==> config.mk <==
export PLATFORM = asap7
export DESIGN_NAME = mul_div_unit_flat
export DESIGN_NICKNAME = d
export VERILOG_FILES = /design/src/rtl/mdu_pkg.sv /design/src/rtl/mdu_if.sv /design/src/rtl/mul_div_unit.sv /design/src/flat_wrapper.sv
export SDC_FILE = /design/constraint.sdc
export NUM_CORES = 1
export LEC_CHECK = 0
export BUFFER_PORTS_ARGS = -buffer_cell BUFx2_ASAP7_75t_R
export CORE_MARGIN = 0.75
export CORE_UTILIZATION = 42
export CORNER = TC
export CTS_CLUSTER_SIZE = 24
export DETAILED_ROUTE_END_ITERATION = 6
export HOLD_SLACK_MARGIN = 12.0
export PLACE_DENSITY = 0.57
export SYNTH_ARGS = -nofsm -noshare
export SYNTH_HDL_FRONTEND = slang
export SYNTH_SLANG_ARGS = --single-unit
==> constraint.sdc <==
# times in ps, capacitances in fF
create_clock -name clk -period 1675 [get_ports clk]
set_input_delay 83.75 -clock clk [delete_from_list [all_inputs] [get_ports clk]]
set_output_delay 83.75 -clock clk [all_outputs]
set_load 5 [all_outputs]
==> src/rtl/mdu_pkg.sv <==
// Shared types and helpers for the iterative multiply/divide unit.
package mdu_pkg;

  // Widest 2*WIDTH product the negate helper has to handle.
  localparam int unsigned MDU_MAX_W = 128;

  typedef enum logic [2:0] {
    OP_MULT  = 3'b000,
    OP_MULTU = 3'b001,
    OP_DIV   = 3'b010,
    OP_DIVU  = 3'b011,
    OP_MTHI  = 3'b100,
    OP_MTLO  = 3'b101,
    OP_NOP6  = 3'b110,
    OP_NOP7  = 3'b111
  } mdu_op_t;

  typedef enum logic [1:0] {
    IDLE,
    RUN,
    FIX,
    DONE
  } mdu_state_t;

  // Two's-complement negate when neg is set; callers truncate to their own width.
  function automatic logic [MDU_MAX_W-1:0] cond_neg(input logic [MDU_MAX_W-1:0] v,
                                                    input logic                 neg);
    return neg ? (~v + MDU_MAX_W'(1)) : v;
  endfunction

endpackage

==> src/rtl/mdu_if.sv <==
// Request/result bundle between control and the multiply/divide unit.
interface mdu_if
  import mdu_pkg::*;
#(
  parameter int unsigned WIDTH = 32
);
  logic             start;
  mdu_op_t          op;
  logic [WIDTH-1:0] arg1;
  logic [WIDTH-1:0] arg2;
  logic             busy;
  logic             done;
  logic             div_by_zero;
  logic [WIDTH-1:0] hi;
  logic [WIDTH-1:0] lo;

  modport master (
    output start, op, arg1, arg2,
    input  busy, done, div_by_zero, hi, lo
  );

  modport slave (
    input  start, op, arg1, arg2,
    output busy, done, div_by_zero, hi, lo
  );
endinterface

==> src/rtl/mul_div_unit.sv <==
// Iterative MULT/MULTU/DIV/DIVU (one bit per cycle) into HI/LO, plus MTHI/MTLO.
module mul_div_unit
  import mdu_pkg::*;
#(
  parameter int unsigned WIDTH = 32
) (
  input logic  clk,
  input logic  rst,
  mdu_if.slave bus
);

  localparam int unsigned CNT_W = $clog2(WIDTH + 1);
  localparam int unsigned W2    = 2 * WIDTH;

  mdu_state_t       state_q;
  logic [CNT_W-1:0] cnt_q;
  logic [W2-1:0]    acc_q;
  logic [WIDTH-1:0] opnd_q;
  logic [WIDTH-1:0] hi_q;
  logic [WIDTH-1:0] lo_q;
  logic             is_div_q;
  logic             neg_lo_q;
  logic             neg_hi_q;
  logic             dz_q;
  logic             busy_q;
  logic             done_q;
  logic             dz_out_q;

  logic             is_md;
  logic             is_signed;
  logic             is_div;
  logic             a_neg;
  logic             b_neg;
  logic [WIDTH-1:0] a_mag;
  logic [WIDTH-1:0] b_mag;

  always_comb begin
    is_md     = bus.op inside {OP_MULT, OP_MULTU, OP_DIV, OP_DIVU};
    is_signed = (bus.op == OP_MULT) || (bus.op == OP_DIV);
    is_div    = (bus.op == OP_DIV) || (bus.op == OP_DIVU);
    a_neg     = is_signed & bus.arg1[WIDTH-1];
    b_neg     = is_signed & bus.arg2[WIDTH-1];
    a_mag     = WIDTH'(cond_neg(MDU_MAX_W'(bus.arg1), a_neg));
    b_mag     = WIDTH'(cond_neg(MDU_MAX_W'(bus.arg2), b_neg));
  end

  logic [WIDTH:0]   mul_sum;
  logic [W2-1:0]    mul_next;
  logic [WIDTH:0]   div_r;
  logic             div_ge;
  logic [WIDTH-1:0] div_rem;
  logic [W2-1:0]    div_next;
  logic [W2-1:0]    fix_prod;
  logic [WIDTH-1:0] fix_quo;
  logic [WIDTH-1:0] fix_rem;

  // acc_q holds {partial, multiplier} for multiply and {remainder, dividend/quotient} for divide.
  always_comb begin
    mul_sum  = {1'b0, acc_q[W2-1:WIDTH]} + (acc_q[0] ? {1'b0, opnd_q} : '0);
    mul_next = {mul_sum, acc_q[WIDTH-1:1]};
    div_r    = {acc_q[W2-1:WIDTH], acc_q[WIDTH-1]};
    div_ge   = div_r >= {1'b0, opnd_q};
    div_rem  = div_ge ? WIDTH'(div_r - {1'b0, opnd_q}) : div_r[WIDTH-1:0];
    div_next = {div_rem, acc_q[WIDTH-2:0], div_ge};
    fix_prod = W2'(cond_neg(MDU_MAX_W'(acc_q), neg_lo_q));
    fix_quo  = WIDTH'(cond_neg(MDU_MAX_W'(acc_q[WIDTH-1:0]), neg_lo_q));
    fix_rem  = WIDTH'(cond_neg(MDU_MAX_W'(acc_q[W2-1:WIDTH]), neg_hi_q));
  end

  always_ff @(posedge clk or posedge rst) begin
    if (rst) begin
      state_q  <= IDLE;
      cnt_q    <= '0;
      acc_q    <= '0;
      opnd_q   <= '0;
      hi_q     <= '0;
      lo_q     <= '0;
      is_div_q <= 1'b0;
      neg_lo_q <= 1'b0;
      neg_hi_q <= 1'b0;
      dz_q     <= 1'b0;
      busy_q   <= 1'b0;
      done_q   <= 1'b0;
      dz_out_q <= 1'b0;
    end else begin
      unique case (state_q)
        IDLE: begin
          done_q   <= 1'b0;
          dz_out_q <= 1'b0;
          if (bus.start) begin
            if (is_md) begin
              state_q  <= RUN;
              busy_q   <= 1'b1;
              cnt_q    <= CNT_W'(WIDTH);
              acc_q    <= {{WIDTH{1'b0}}, a_mag};
              opnd_q   <= b_mag;
              is_div_q <= is_div;
              neg_lo_q <= a_neg ^ b_neg;
              neg_hi_q <= a_neg;
              dz_q     <= is_div && (bus.arg2 == '0);
            end else if (bus.op == OP_MTHI) begin
              hi_q <= bus.arg1;
            end else if (bus.op == OP_MTLO) begin
              lo_q <= bus.arg1;
            end
          end
        end
        RUN: begin
          acc_q <= is_div_q ? div_next : mul_next;
          cnt_q <= cnt_q - CNT_W'(1);
          if (cnt_q == CNT_W'(1)) state_q <= FIX;
        end
        FIX: begin
          if (!is_div_q) begin
            {hi_q, lo_q} <= fix_prod;
          end else if (!dz_q) begin
            hi_q <= fix_rem;
            lo_q <= fix_quo;
          end
          state_q  <= DONE;
          done_q   <= 1'b1;
          dz_out_q <= dz_q;
        end
        DONE: begin
          state_q  <= IDLE;
          busy_q   <= 1'b0;
          done_q   <= 1'b0;
          dz_out_q <= 1'b0;
        end
        default: state_q <= IDLE;
      endcase
    end
  end

  assign bus.busy        = busy_q;
  assign bus.done        = done_q;
  assign bus.div_by_zero = dz_out_q;
  assign bus.hi          = hi_q;
  assign bus.lo          = lo_q;

endmodule

==> src/flat_wrapper.sv <==
// flat-port wrapper written by rule: the top's interface ports become plain ports
module mul_div_unit_flat import mdu_pkg::*;
#(
  parameter int unsigned WIDTH = 32
)
  (clk, rst, bus_start, bus_op, bus_arg1, bus_arg2, bus_busy, bus_done, bus_div_by_zero, bus_hi, bus_lo);
  mdu_if #(.WIDTH(WIDTH)) bus_i ();
  input logic clk;
  input logic rst;
  input wire logic [$bits(bus_i.start)-1:0] bus_start;
  input wire logic [$bits(bus_i.op)-1:0] bus_op;
  input wire logic [$bits(bus_i.arg1)-1:0] bus_arg1;
  input wire logic [$bits(bus_i.arg2)-1:0] bus_arg2;
  output wire logic [$bits(bus_i.busy)-1:0] bus_busy;
  output wire logic [$bits(bus_i.done)-1:0] bus_done;
  output wire logic [$bits(bus_i.div_by_zero)-1:0] bus_div_by_zero;
  output wire logic [$bits(bus_i.hi)-1:0] bus_hi;
  output wire logic [$bits(bus_i.lo)-1:0] bus_lo;
  assign bus_i.start = bus_start;
  assign bus_i.op = bus_op;
  assign bus_i.arg1 = bus_arg1;
  assign bus_i.arg2 = bus_arg2;
  assign bus_busy = bus_i.busy;
  assign bus_done = bus_i.done;
  assign bus_div_by_zero = bus_i.div_by_zero;
  assign bus_hi = bus_i.hi;
  assign bus_lo = bus_i.lo;
  mul_div_unit #(.WIDTH(WIDTH)) u_core (.clk(clk), .rst(rst), .bus(bus_i));
endmodule
==> results of run 1 <==
[where the power goes]
part           total (mW)  internal, mW  switching [mW]  leakage [nW]
registers           0.201         0.133          0.0676          31.8
logic               0.356         0.208           0.148           202
clock network       0.131        0.0736          0.0577          10.0
total               0.688         0.414           0.273           243
[layout by cell type (no fill, tap or decap), types with 24 or more instances in the layout]
master	count
AND3x1	93
INVx1	181
AND4x1	24
TIEHIx1	175
OR2x2	61
DFFASRHQNx1	175
OAI21x1	32
OR4x1	27
AND2x2	131
OA211x2	100
XNOR2x2	225
NAND2x1	139
AO21x1	191
XOR2x2	42
OA21x2	140
MAJx2	42
AOI21x1	73
BUFx2	137
NOR2x1	61
OR3x1	70
[registers in the layout, summed over array words and instances, names as in the netlist]
| signal | cells |
|---|---|
| u_core.acc_q | 64 |
| u_core.bus.busy | 1 |
| u_core.bus.div_by_zero | 1 |
| u_core.bus.done | 1 |
| u_core.bus.hi | 32 |
| u_core.bus.lo | 32 |
| u_core.cnt_q | 6 |
| u_core.dz_q | 1 |
| u_core.is_div_q | 1 |
| u_core.neg_hi_q | 1 |
| u_core.neg_lo_q | 1 |
| u_core.opnd_q | 32 |
| u_core.state_q | 2 |
[layer usage]
layer,share of wire [%],wire [um]
M6,0,0
M4,8.6,605
M3,48,3400
M7,0,0
M5,2.6,180
M2,40,2830
[worst max-delay path, delay by kind of cell, from the launching register on]
kind / cells / cell delay, ps
and+or+nand+nor: 1 / 69
xor gates and xnor gates: 1 / 26
adders and majority gates: 1 / 39
AOI/OAI and AO/OA: 9 / 284
buffers and inverters: 2 / 66
DFF: 1 / 75
[logic make-up (layout without fill, tap and decap cells)]
logic type | after synthesis | in the layout | share of synthesized area (%)
AND/OR/NAND/NOR | 650 | 650 | 22.2
AO/OA/AOI/OAI | 644 | 644 | 27.0
XOR/XNOR | 267 | 267 | 16.1
adder cells (fa/ha/maj) | 44 | 44 | 2.22
flip-flops | 175 | 175 | 24.9
buffers and inverters | 351 | 362 | 7.61
other | 1 | 175 | 0.0164
[final timing paths]
kind,start,endpoint,slack [ps],cells past startpoint
max in group asynchronous,rst,u_core.acc_q[39],1489,3
max,u_core.acc_q[0],u_core.acc_q[55],1069,14
max reg2reg,u_core.acc_q[0],u_core.acc_q[55],1069,14
min in group clk,bus_arg2[30],u_core.opnd_q[30],30,3
min,rst,u_core.opnd_q[2],27,2
min reg2reg,u_core.bus.lo[18],u_core.bus.lo[18],57,1
[final cells by class]
| type | instances | area [sq um] |
|---|---|---|
| timing repair buffer | 149 | 11.2 |
| tie | 175 | 7.65 |
| fill | 3332 | 345 |
| sequential | 175 | 66.3 |
| tap | 233 | 6.79 |
| multi-input combinational | 1605 | 180 |
| inverter | 183 | 8.06 |
| clock buffer | 19 | 5.55 |
| clock inverter | 11 | 1.25 |
[stage by stage]
| step | hold WS (ps) | total power [mW] | worst slack, ps | utilization (%) |
|---|---|---|---|---|
| floorplan | 55.8 | 0.515 | 1036 | - |
| global placement | 57.7 | 0.553 | 1059 | 44.3 |
| finish | 27.4 | 0.688 | 1069 | 45.4 |
| global route | 25.5 | 0.711 | 1052 | 45.4 |
| detailed placement | 58.3 | 0.555 | 1054 | 44.3 |
| CTS | 25.5 | 0.687 | 1073 | 45.3 |
==> flow_results.xml, run 1 <==
<?xml version="1.0" encoding="UTF-8"?>
<metrics>
  <group name="run_status">
    <metric name="outcome" unit="">complete, but fails checks</metric>
    <metric name="failed_checks" unit="">max-slew violations</metric>
  </group>
  <group name="timing">
    <metric name="fin_worst_skew" unit="ps">9.20</metric>
    <metric name="timing_worst_slew_pin_value" unit="ps">397</metric>
    <metric name="timing_max_transition_violations_final" unit="">63</metric>
    <metric name="final.setup.tns" unit="ps">0</metric>
    <metric name="post-route-min-period" unit="ps">606</metric>
    <metric name="fmax" unit="MHz">1650</metric>
    <metric name="fin_crit_sh" unit="%">36.2</metric>
    <metric name="rsz0062_at_grt" unit="">no</metric>
    <metric name="worst_slew_margin_relative_to_its_limit" unit="%">-24.0</metric>
    <metric name="hold_viol_final" unit="">0</metric>
    <metric name="finalSetupViolCount" unit="">0</metric>
  </group>
  <group name="global_routing">
    <metric name="gr-total-overflow" unit="">0</metric>
    <metric name="wire_length_of_the_first_global_routing_pass" unit="um">10400</metric>
    <metric name="m2_usage" unit="%">28.8</metric>
    <metric name="grt_util_m4" unit="%">2.49</metric>
    <metric name="maximum_number_of_pins_on_one_net_before_global_route_repair" unit="">103</metric>
    <metric name="grt_busiest_layer" unit="">M2</metric>
    <metric name="number_of_global_route_vias_before_repair" unit="">18100</metric>
    <metric name="grt_use_total" unit="%">11.8</metric>
    <metric name="grt.m3_usage" unit="%">23.6</metric>
  </group>
  <group name="synth">
    <metric name="synth_common_cells" unit="">XNOR2x2, AO21x1, INVx1</metric>
    <metric name="synthFlopType" unit="">DFFASRHQNx1</metric>
    <metric name="syn_area_per_cell" unit="sq um">0.125</metric>
    <metric name="netlist_top_cells_area" unit="">DFFASRHQNx1, XNOR2x2, AO21x1</metric>
    <metric name="postSynthCellCount" unit="">2132</metric>
    <metric name="post_synth_instance_area" unit="sq um">266</metric>
    <metric name="yosys_warnings" unit="">1</metric>
    <metric name="synthDistinctLibCells" unit="">38</metric>
    <metric name="synth_largest_type_area_fraction" unit="%">24.9</metric>
    <metric name="ys_ff_latch" unit="">175</metric>
    <metric name="yosysMostFrequentCell" unit="">XNOR2x2</metric>
    <metric name="ys_async_sr_fraction" unit="%">100</metric>
    <metric name="post-synth-top-area-cell" unit="">DFFASRHQNx1</metric>
    <metric name="seq_area_frac_synth" unit="%">24.9</metric>
  </group>
  <group name="power">
    <metric name="power.ir.vdd_worst" unit="mV">1.03</metric>
    <metric name="total_power_density_per_cell_area" unit="nW/um^2">2400</metric>
    <metric name="power.leakage" unit="nW">243</metric>
  </group>
  <group name="critical_path">
    <metric name="path_cells" unit="">BUFx6f &gt; OR3x1 &gt; FAx1 &gt; INVx1 &gt; AO21x1 &gt; AO221x1 &gt; AO21x1 &gt; AO21x1 &gt; OA211x2 &gt; OA222x2 &gt; OA21x2 &gt; OA21x2 &gt; XNOR2x2 &gt; AO222x2</metric>
    <metric name="timing.critical_path.slowest_cell_delay" unit="ps">75</metric>
    <metric name="crit_arrival" unit="ps">678</metric>
    <metric name="timing.critical_path.required" unit="ps">1747</metric>
    <metric name="crit_fanout" unit="">102</metric>
    <metric name="critPathSlowestCell" unit="">DFFASRHQNx1</metric>
    <metric name="startpoint_class_of_the_critical_path" unit="">flop</metric>
    <metric name="crit_top_cell" unit="">AO21x1</metric>
    <metric name="timing.critical_path.to_type" unit="">flop</metric>
    <metric name="worst_setup_path_class" unit="">flop to flop</metric>
  </group>
  <group name="floorplanning">
    <metric name="ios" unit="">137</metric>
    <metric name="initial_standard_cell_utilization_of_the_core" unit="%">42.2</metric>
    <metric name="die-width" unit="um">26.7</metric>
    <metric name="fp.dieArea" unit="sq um">712</metric>
    <metric name="floorplan.rows" unit="">93</metric>
    <metric name="coreArea" unit="sq um">632</metric>
    <metric name="vertical_die_dimension" unit="um">26.7</metric>
  </group>
  <group name="placed_design">
    <metric name="placed_cells_incl_taps" unit="">2519</metric>
    <metric name="routability_cong" unit="">0.601</metric>
    <metric name="port-buffer-count" unit="">136</metric>
    <metric name="placement.cell_area" unit="sq um">280</metric>
    <metric name="detailed_place_hpwl" unit="um">5320</metric>
  </group>
  <group name="clock_tree">
    <metric name="cts-hold-fix-buffers" unit="">0</metric>
    <metric name="clock_transition_time_at_the_flip_flop_clock_pins_of_the_worst_setup_and_hold_paths" unit="ps">14</metric>
    <metric name="cts.sinks" unit="">175</metric>
    <metric name="insertion_delay" unit="ps">85</metric>
    <metric name="post_cts.resized_instances" unit="">0</metric>
    <metric name="cts_tree" unit="">done</metric>
    <metric name="cts_root_buffer" unit="">BUFx8</metric>
    <metric name="post-cts-setup-buffer-count" unit="">0</metric>
    <metric name="htreeDepth" unit="">4</metric>
    <metric name="cts_made_buffers" unit="">17</metric>
    <metric name="clock_tree.buffer_depth" unit="">2</metric>
  </group>
  <group name="route">
    <metric name="drt_pre_antenna_iters" unit="">5</metric>
    <metric name="drt_drc_violations_left" unit="">0</metric>
    <metric name="drt_first_iter_violations" unit="">478</metric>
    <metric name="postRouteAntennaNets" unit="">0</metric>
    <metric name="average_wire_per_cell_in_the_routed_design" unit="um">2.75</metric>
    <metric name="via_count" unit="">20700</metric>
    <metric name="totalWireLength" unit="um">7020</metric>
    <metric name="routed_via_density" unit="">8.13</metric>
  </group>
  <group name="cells_and_area">
    <metric name="finalInstanceArea" unit="sq um">287</metric>
    <metric name="area_growth_syn_to_layout" unit="%">7.60</metric>
    <metric name="post_route_cells_drive_above_1_share" unit="%">41.6</metric>
    <metric name="fin_nets" unit="">2378</metric>
    <metric name="antennaDiodeCount" unit="">0</metric>
    <metric name="post_layout_nonfiller_instances" unit="">2550</metric>
  </group>
  <group name="hold_path">
    <metric name="holdCritPathClass" unit="">primary input to async pin</metric>
  </group>
  <group name="run">
    <metric name="drv.max_cap_violation_count" unit="">0</metric>
  </group>
</metrics>
Note: power is estimated with default switching activity, not from simulation.
==> run 2: changes to the inputs <==
- PLACE_DENSITY: 0.57 -> 0.59
- clock period: 1675 -> 508 ps (I/O delays scaled with it)
==> run 2 against run 1 <==
The flow finishes with violations (negative setup slack). Final area increased by 8.9%. Register-to-register slack got worse by 1100 ps. Routed wire length increased by 6.1%. Non-clock buffer count increased by 287. Die area unchanged. Final cell count increased by 11%. Clock power increased to 3.5 times the previous value. Worst hold slack got worse by 14 ps. Global-route usage increased by 0.77 points.
==> flow_results.xml, run 2 (synthesis gave the netlist of run 1 again) <==
<?xml version="1.0" encoding="UTF-8"?>
<metrics>
  <group name="run_status">
    <metric name="outcome" unit="">complete, but fails checks</metric>
    <metric name="failed_checks" unit="">negative setup slack</metric>
  </group>
  <group name="placed_design">
    <metric name="dp_slack" unit="ps">-7.94</metric>
    <metric name="routability_cong" unit="">0.620</metric>
    <metric name="port-buffer-count" unit="">136</metric>
    <metric name="placement.cell_area" unit="sq um">293</metric>
    <metric name="detailed_place_hpwl" unit="um">5600</metric>
  </group>
  <group name="critical_path">
    <metric name="timing.critical_path.slowest_cell_delay" unit="ps">80</metric>
    <metric name="timing.critical_path.to_type" unit="">flop</metric>
    <metric name="crit_arrival" unit="ps">581</metric>
    <metric name="worst-r2r-setup-slack" unit="ps">-7</metric>
    <metric name="startpoint_class_of_the_critical_path" unit="">flop</metric>
    <metric name="path_cells" unit="">BUFx6f &gt; BUFx10 &gt; BUFx6f &gt; AO21x1 &gt; AO221x1 &gt; OA222x2 &gt; OA21x2 &gt; OR3x1 &gt; AND3x1 &gt; XNOR2x2 &gt; AND3x1 &gt; AO211x2</metric>
    <metric name="timing.critical_path.required" unit="ps">574</metric>
    <metric name="r2r-end" unit="">u_core.acc_q[61]</metric>
    <metric name="timing.reg2reg.worst_path_depth" unit="">12</metric>
    <metric name="worstReg2RegStart" unit="">u_core.acc_q[0]</metric>
    <metric name="critPathSlowestCell" unit="">DFFASRHQNx1</metric>
    <metric name="cp-startpoint" unit="">u_core.acc_q[0]</metric>
    <metric name="endpoint" unit="">u_core.acc_q[61]</metric>
    <metric name="crit_fanout" unit="">51</metric>
    <metric name="worst_setup_path_class" unit="">flop to flop</metric>
  </group>
  <group name="cells_and_area">
    <metric name="most_frequent_cells_in_the_layout" unit="">BUFx2, XNOR2x2, AO21x1, INVx1</metric>
    <metric name="finalInstanceArea" unit="sq um">312</metric>
    <metric name="fin_nets" unit="">2665</metric>
    <metric name="leading_cell_type_in_the_layout_fill_and_taps_excluded" unit="">BUFx2</metric>
    <metric name="number_of_flip_flops_in_the_largest_register" unit="">64</metric>
    <metric name="fillCellCount" unit="">3329</metric>
    <metric name="post_route_cells_drive_above_1_share" unit="%">48.1</metric>
    <metric name="area_growth_syn_to_layout" unit="%">17.1</metric>
    <metric name="ff_latch_area" unit="sq um">66.3</metric>
    <metric name="top_register" unit="">u_core.acc_q</metric>
    <metric name="antennaDiodeCount" unit="">0</metric>
    <metric name="multiInputGateArea" unit="sq um">180</metric>
  </group>
  <group name="power">
    <metric name="seq_power_share" unit="%">22.7</metric>
    <metric name="power.net_switching" unit="mW">0.963</metric>
    <metric name="power_report.internal_total" unit="mW">1.46</metric>
    <metric name="comb_power_share" unit="%">58.1</metric>
    <metric name="total_power_density_per_cell_area" unit="nW/um^2">7770</metric>
    <metric name="power.ir.vdd_worst" unit="mV">3.66</metric>
    <metric name="power.leakage" unit="nW">279</metric>
    <metric name="switching_share" unit="%">39.7</metric>
    <metric name="power.clock.fraction" unit="%">19.2</metric>
  </group>
  <group name="clock_tree">
    <metric name="cts_root_buffer" unit="">BUFx8</metric>
    <metric name="clock_tree.buffer_depth" unit="">2</metric>
    <metric name="insertion_delay" unit="ps">86</metric>
    <metric name="htreeDepth" unit="">4</metric>
    <metric name="cts.sinks" unit="">175</metric>
    <metric name="clock_transition_time_at_the_flip_flop_clock_pins_of_the_worst_setup_and_hold_paths" unit="ps">16</metric>
    <metric name="cts_made_buffers" unit="">17</metric>
    <metric name="cts_tree" unit="">done</metric>
  </group>
  <group name="timing">
    <metric name="timing_max_transition_violations_final" unit="">0</metric>
    <metric name="fmax" unit="MHz">1940</metric>
    <metric name="fin_crit_sh" unit="%">101</metric>
    <metric name="worst_slew_margin_relative_to_its_limit" unit="%">5.94</metric>
    <metric name="hold_viol_final" unit="">0</metric>
    <metric name="finalSetupViolCount" unit="">2</metric>
    <metric name="rsz0062_at_grt" unit="">yes</metric>
    <metric name="fin_worst_skew" unit="ps">9.09</metric>
    <metric name="finalWorstSetupSlack" unit="ps">-7.04</metric>
    <metric name="post-route-min-period" unit="ps">515</metric>
    <metric name="final.setup.tns" unit="ps">-12.6</metric>
    <metric name="timing_worst_slew_pin_value" unit="ps">301</metric>
  </group>
  <group name="route">
    <metric name="drt_drc_violations_left" unit="">0</metric>
    <metric name="drt_pre_antenna_iters" unit="">5</metric>
    <metric name="drt_first_iter_violations" unit="">589</metric>
    <metric name="postRouteAntennaNets" unit="">0</metric>
    <metric name="average_wire_per_cell_in_the_routed_design" unit="um">2.62</metric>
    <metric name="via_count" unit="">22300</metric>
    <metric name="totalWireLength" unit="um">7450</metric>
    <metric name="routed_via_density" unit="">7.85</metric>
  </group>
  <group name="floorplanning">
    <metric name="die-width" unit="um">26.7</metric>
    <metric name="vertical_die_dimension" unit="um">26.7</metric>
    <metric name="fp.dieArea" unit="sq um">712</metric>
    <metric name="coreArea" unit="sq um">632</metric>
    <metric name="floorplan.rows" unit="">93</metric>
    <metric name="initial_standard_cell_utilization_of_the_core" unit="%">42.2</metric>
    <metric name="ios" unit="">137</metric>
  </group>
  <group name="global_routing">
    <metric name="maximum_number_of_pins_on_one_net_before_global_route_repair" unit="">95</metric>
    <metric name="gr-total-overflow" unit="">0</metric>
    <metric name="wire_length_of_the_first_global_routing_pass" unit="um">11000</metric>
    <metric name="number_of_global_route_vias_before_repair" unit="">19400</metric>
    <metric name="grt_use_total" unit="%">12.6</metric>
  </group>
  <group name="hold_path">
    <metric name="holdCritPathClass" unit="">primary input to async pin</metric>
  </group>
  <group name="run">
    <metric name="drv.max_cap_violation_count" unit="">0</metric>
  </group>
</metrics>
## run 2: power groups by stage
stage	sequential (mW)	combinational (mW)	clock (mW)
floorplan	0.527	1.17	0
global placement	0.555	1.37	0
detailed placement	0.555	1.37	0
CTS	0.547	1.39	0.467
global route	0.555	1.46	0.481
finish	0.550	1.41	0.465
## run 2: per-layer routing
| metal | GRT usage [%] | wire (um) | up-vias |
|---|---|---|---|
| M7 | 0 | 0 | - |
| M6 | 0 | 0 | 0 |
| M5 | 2.24 | 143 | 0 |
| M4 | 2.16 | 690 | 109 |
| M3 | 25.9 | 3690 | 1358 |
| M2 | 30.7 | 2920 | 12700 |
| M1 | - | - | 8157 |
## run 2: repair_timing
item / 4_1_cts / 5_1_grt
hold buffers: 141 / 1
hold endpoints to repair: 146 / 1
gates resized for setup: 0 / 6
setup endpoints to repair: 0 / 9
setup buffers: 0 / 3
## run 2: area by class of cell
type | count | area share (%)
tie cells | 175 | 2.45
inverters | 183 | 2.59
flip-flops and latches | 175 | 21.3
well taps | 233 | 2.18
clock buffers | 18 | 1.76
clock inverters | 14 | 0.976
multi-input cells | 1605 | 57.6
repair buffers | 436 | 11.2
## run 2: worst min path at each step
stage,endpoint,cells past startpoint
2_1_floorplan,u_core.is_div_q,1
6_report,u_core.acc_q[38],6
4_1_cts,u_core.bus.lo[15],4
5_1_grt,u_core.opnd_q[17],6
3_3_place_gp,u_core.opnd_q[6],2
3_5_place_dp,u_core.opnd_q[6],2
## run 2: per-stage QoR
| step | power, mW | cells | hold WS, ps | util, % |
|---|---|---|---|---|
| 3_3_place_gp | 1.92 | 2662 | 45.9 | 46.3 |
| 5_1_grt | 2.49 | 2839 | 12.8 | 49.4 |
| 6_report | 2.42 | 2839 | 13.5 | 49.4 |
| 2_1_floorplan | 1.70 | 2306 | 33.3 | - |
| 3_5_place_dp | 1.93 | 2662 | 45.4 | 46.3 |
| 4_1_cts | 2.41 | 2835 | 12.0 | 49.3 |
## run 2: critical path, delay by kind of cell (launching register included)
| family | cells | cell delay [ps] |
|---|---|---|
| xor+xnor | 1 | 30 |
| compound gates | 5 | 147 |
| simple gates | 3 | 76 |
| flops | 1 | 80 |
| buf+inv | 3 | 122 |
==> run 3: changes to the inputs <==
- CTS_BUF_LIST: not set -> BUFx16f_ASAP7_75t_R
- RECOVER_POWER: not set -> 25
==> run 3 against run 2 <==
The flow finishes with violations (max-slew violations). Fmax grew 2.4%. Clock skew shrank 0.82 ps. Final cell count down 2.9%. Critical path type unchanged.
==> flow_results.xml, run 3 (synthesis gave the netlist of run 1 again) <==
<?xml version="1.0" encoding="UTF-8"?>
<metrics>
  <group name="run_status">
    <metric name="outcome" unit="">complete, but fails checks</metric>
    <metric name="failed_checks" unit="">max-slew violations</metric>
  </group>
  <group name="global_routing">
    <metric name="wire_length_of_the_first_global_routing_pass" unit="um">10900</metric>
    <metric name="number_of_global_route_vias_before_repair" unit="">19100</metric>
    <metric name="grt_use_total" unit="%">12.4</metric>
    <metric name="gr-total-overflow" unit="">0</metric>
    <metric name="maximum_number_of_pins_on_one_net_before_global_route_repair" unit="">95</metric>
  </group>
  <group name="clock_tree">
    <metric name="clock_tree.buffer_depth" unit="">2</metric>
    <metric name="cts_tree" unit="">done</metric>
    <metric name="cts_made_buffers" unit="">17</metric>
    <metric name="clock_transition_time_at_the_flip_flop_clock_pins_of_the_worst_setup_and_hold_paths" unit="ps">16</metric>
    <metric name="cts.sinks" unit="">175</metric>
    <metric name="insertion_delay" unit="ps">67</metric>
    <metric name="cts_root_buffer" unit="">BUFx16f</metric>
    <metric name="htreeDepth" unit="">4</metric>
  </group>
  <group name="placed_design">
    <metric name="placed_cells_incl_taps" unit="">2662</metric>
    <metric name="detailed_place_hpwl" unit="um">5600</metric>
    <metric name="dp_slack" unit="ps">-7.94</metric>
    <metric name="routability_cong" unit="">0.620</metric>
    <metric name="port-buffer-count" unit="">136</metric>
  </group>
  <group name="timing">
    <metric name="worst_slew_margin_relative_to_its_limit" unit="%">-57.4</metric>
    <metric name="hold_viol_final" unit="">0</metric>
    <metric name="rsz0062_at_grt" unit="">yes</metric>
    <metric name="fin_worst_skew" unit="ps">8.27</metric>
    <metric name="fin_crit_sh" unit="%">99.1</metric>
    <metric name="post-route-min-period" unit="ps">503</metric>
    <metric name="timing_worst_slew_pin_value" unit="ps">504</metric>
    <metric name="fmax" unit="MHz">1990</metric>
    <metric name="finalSetupViolCount" unit="">0</metric>
    <metric name="finalWorstSetupSlack" unit="ps">4.82</metric>
    <metric name="timing_max_transition_violations_final" unit="">95</metric>
    <metric name="holdWs" unit="ps">15.7</metric>
  </group>
  <group name="cells_and_area">
    <metric name="fin_nets" unit="">2583</metric>
    <metric name="post_layout_nonfiller_instances" unit="">2757</metric>
    <metric name="post-route-util" unit="%">48.4</metric>
    <metric name="top_register" unit="">u_core.acc_q</metric>
    <metric name="leading_cell_type_in_the_layout_fill_and_taps_excluded" unit="">XNOR2x2</metric>
    <metric name="antennaDiodeCount" unit="">0</metric>
    <metric name="area_growth_syn_to_layout" unit="%">14.9</metric>
    <metric name="post_route_cells_drive_above_1_share" unit="%">46.4</metric>
    <metric name="number_of_flip_flops_in_the_largest_register" unit="">64</metric>
    <metric name="most_frequent_cells_in_the_layout" unit="">XNOR2x2, BUFx2, AO21x1, INVx1</metric>
  </group>
  <group name="power">
    <metric name="p_total" unit="mW">2.41</metric>
    <metric name="power.leakage" unit="nW">273</metric>
    <metric name="power.ir.vdd_worst" unit="mV">4.06</metric>
    <metric name="total_power_density_per_cell_area" unit="nW/um^2">7890</metric>
  </group>
  <group name="route">
    <metric name="m3WireLength" unit="um">3620</metric>
    <metric name="postRouteAntennaNets" unit="">0</metric>
    <metric name="wl_m2" unit="um">2890</metric>
    <metric name="drt_pre_antenna_iters" unit="">4</metric>
    <metric name="drt_first_iter_violations" unit="">516</metric>
    <metric name="average_wire_per_cell_in_the_routed_design" unit="um">2.66</metric>
    <metric name="drt_drc_violations_left" unit="">0</metric>
    <metric name="via_count" unit="">21900</metric>
    <metric name="routed_via_density" unit="">7.95</metric>
    <metric name="wl_m4" unit="um">670</metric>
    <metric name="totalWireLength" unit="um">7330</metric>
  </group>
  <group name="critical_path">
    <metric name="worstReg2RegStart" unit="">u_core.acc_q[0]</metric>
    <metric name="critical_path_buf_inv_count" unit="">1</metric>
    <metric name="timing.critical_path.to_type" unit="">flop</metric>
    <metric name="startpoint_class_of_the_critical_path" unit="">flop</metric>
    <metric name="worst-r2r-setup-slack" unit="ps">5</metric>
    <metric name="timing.critical_path.required" unit="ps">563</metric>
    <metric name="timing.critical_path.slowest_cell_delay" unit="ps">79</metric>
    <metric name="timing.reg2reg.worst_path_depth" unit="">13</metric>
    <metric name="critPathSlowestCell" unit="">DFFASRHQNx1</metric>
    <metric name="critical_path_s_top_delay_family" unit="">compound AO/OA/AOI/OAI gates</metric>
    <metric name="path_cells" unit="">OR3x1 &gt; FAx1 &gt; INVx1 &gt; AO21x1 &gt; AO221x1 &gt; AO21x1 &gt; AO21x1 &gt; OA211x2 &gt; OA222x2 &gt; OA21x2 &gt; OA21x2 &gt; XNOR2x2 &gt; AO222x2</metric>
    <metric name="crit_arrival" unit="ps">558</metric>
    <metric name="worst_setup_path_class" unit="">flop to flop</metric>
    <metric name="crit_fanout" unit="">5</metric>
    <metric name="r2r-end" unit="">u_core.acc_q[55]</metric>
    <metric name="crit_top_cell" unit="">AO21x1</metric>
    <metric name="worstSetupPathDepth" unit="">13</metric>
  </group>
  <group name="floorplanning">
    <metric name="die-width" unit="um">26.7</metric>
    <metric name="vertical_die_dimension" unit="um">26.7</metric>
    <metric name="coreArea" unit="sq um">632</metric>
    <metric name="initial_standard_cell_utilization_of_the_core" unit="%">42.2</metric>
    <metric name="ios" unit="">137</metric>
    <metric name="fp.dieArea" unit="sq um">712</metric>
    <metric name="floorplan.rows" unit="">93</metric>
  </group>
  <group name="hold_path">
    <metric name="min_delay_path_depth" unit="">4</metric>
    <metric name="worstHoldEndpoint" unit="">u_core.opnd_q[23]</metric>
    <metric name="timing.hold.worst.start" unit="">bus_arg2[23]</metric>
    <metric name="holdCritPathClass" unit="">primary input to flop</metric>
  </group>
  <group name="run">
    <metric name="drv.max_cap_violation_count" unit="">0</metric>
  </group>
</metrics>
-- run 3: cell count changes in the layout (fill, tap and decap cells not counted) --
cell | previous run | this run
INVx2 | 2 | 3
BUFx6f | 12 | 11
INVx1 | 180 | 181
INVx4 | 4 | 3
BUFx2 | 278 | 198
BUFx16f | 16 | 17
BUFx8 | 2 | 0
BUFx3 | 145 | 144
-- run 3: worst register-to-register path: stages, from the launching register on --
cell	delay, ps
DFFASRHQNx1	79
OR3x1	46
FAx1	35
INVx1	28
AO21x1	26
AO221x1	38
AO21x1	25
AO21x1	21
OA211x2	37
OA222x2	37
OA21x2	29
OA21x2	26
XNOR2x2	28
AO222x2	39
-- run 3: power breakdown --
group | internal [mW] | total, mW | switching, mW
registers | 0.439 | 0.550 | 0.112
logic | 0.767 | 1.40 | 0.630
clock network | 0.250 | 0.465 | 0.215
-- run 3: through the flow --
| step | TNS, ps | cell area (sq um) |
|---|---|---|
| after global placement | -4.82 | 293 |
| after floorplan | -235 | 275 |
| after global routing | -3.86 | 306 |
| after CTS | 0 | 306 |
| final | 0 | 306 |
| after detailed placement | -7.94 | 293 |
-- run 3: area by class of cell --
type | instances | area [sq um]
Tie cell | 175 | 7.65
Inverter | 183 | 8.03
Multi-Input combinational cell | 1605 | 180
Fill cell | 3304 | 326
Sequential cell | 175 | 66.3
Clock buffer | 17 | 5.45
Timing Repair Buffer | 354 | 28.8
Clock inverter | 15 | 3.11
Tap cell | 233 | 6.79
-- run 3: worst max path at each step --
stage	end	slack, ps	startpoint
final	u_core.acc_q[55]	5	u_core.acc_q[0]
after global routing	u_core.acc_q[55]	-4	u_core.acc_q[0]
after CTS	u_core.acc_q[55]	2	u_core.acc_q[0]
after detailed placement	u_core.dz_q	-8	bus_arg2[0]
after global placement	u_core.dz_q	-5	bus_arg2[0]
after floorplan	u_core.acc_q[55]	-50	u_core.acc_q[0]
-- run 3: repair_timing --
action | 4_1_cts | 5_1_grt
setup buffers | 0 | 3
endpoints found under the setup margin | 0 | 9
resized for setup | 0 | 6
hold endpoints to repair | 85 | 0
hold buffers | 60 | 0
-- run 3: layer usage --
layer	track usage, %	vias up	share of wire [%]
M1	-	7993	-
M2	30.4	12500	39
M3	25.3	1338	49
M4	2.09	101	9.1
M5	2.31	2	2.0
M6	0	2	0
M7	0	-	0.041
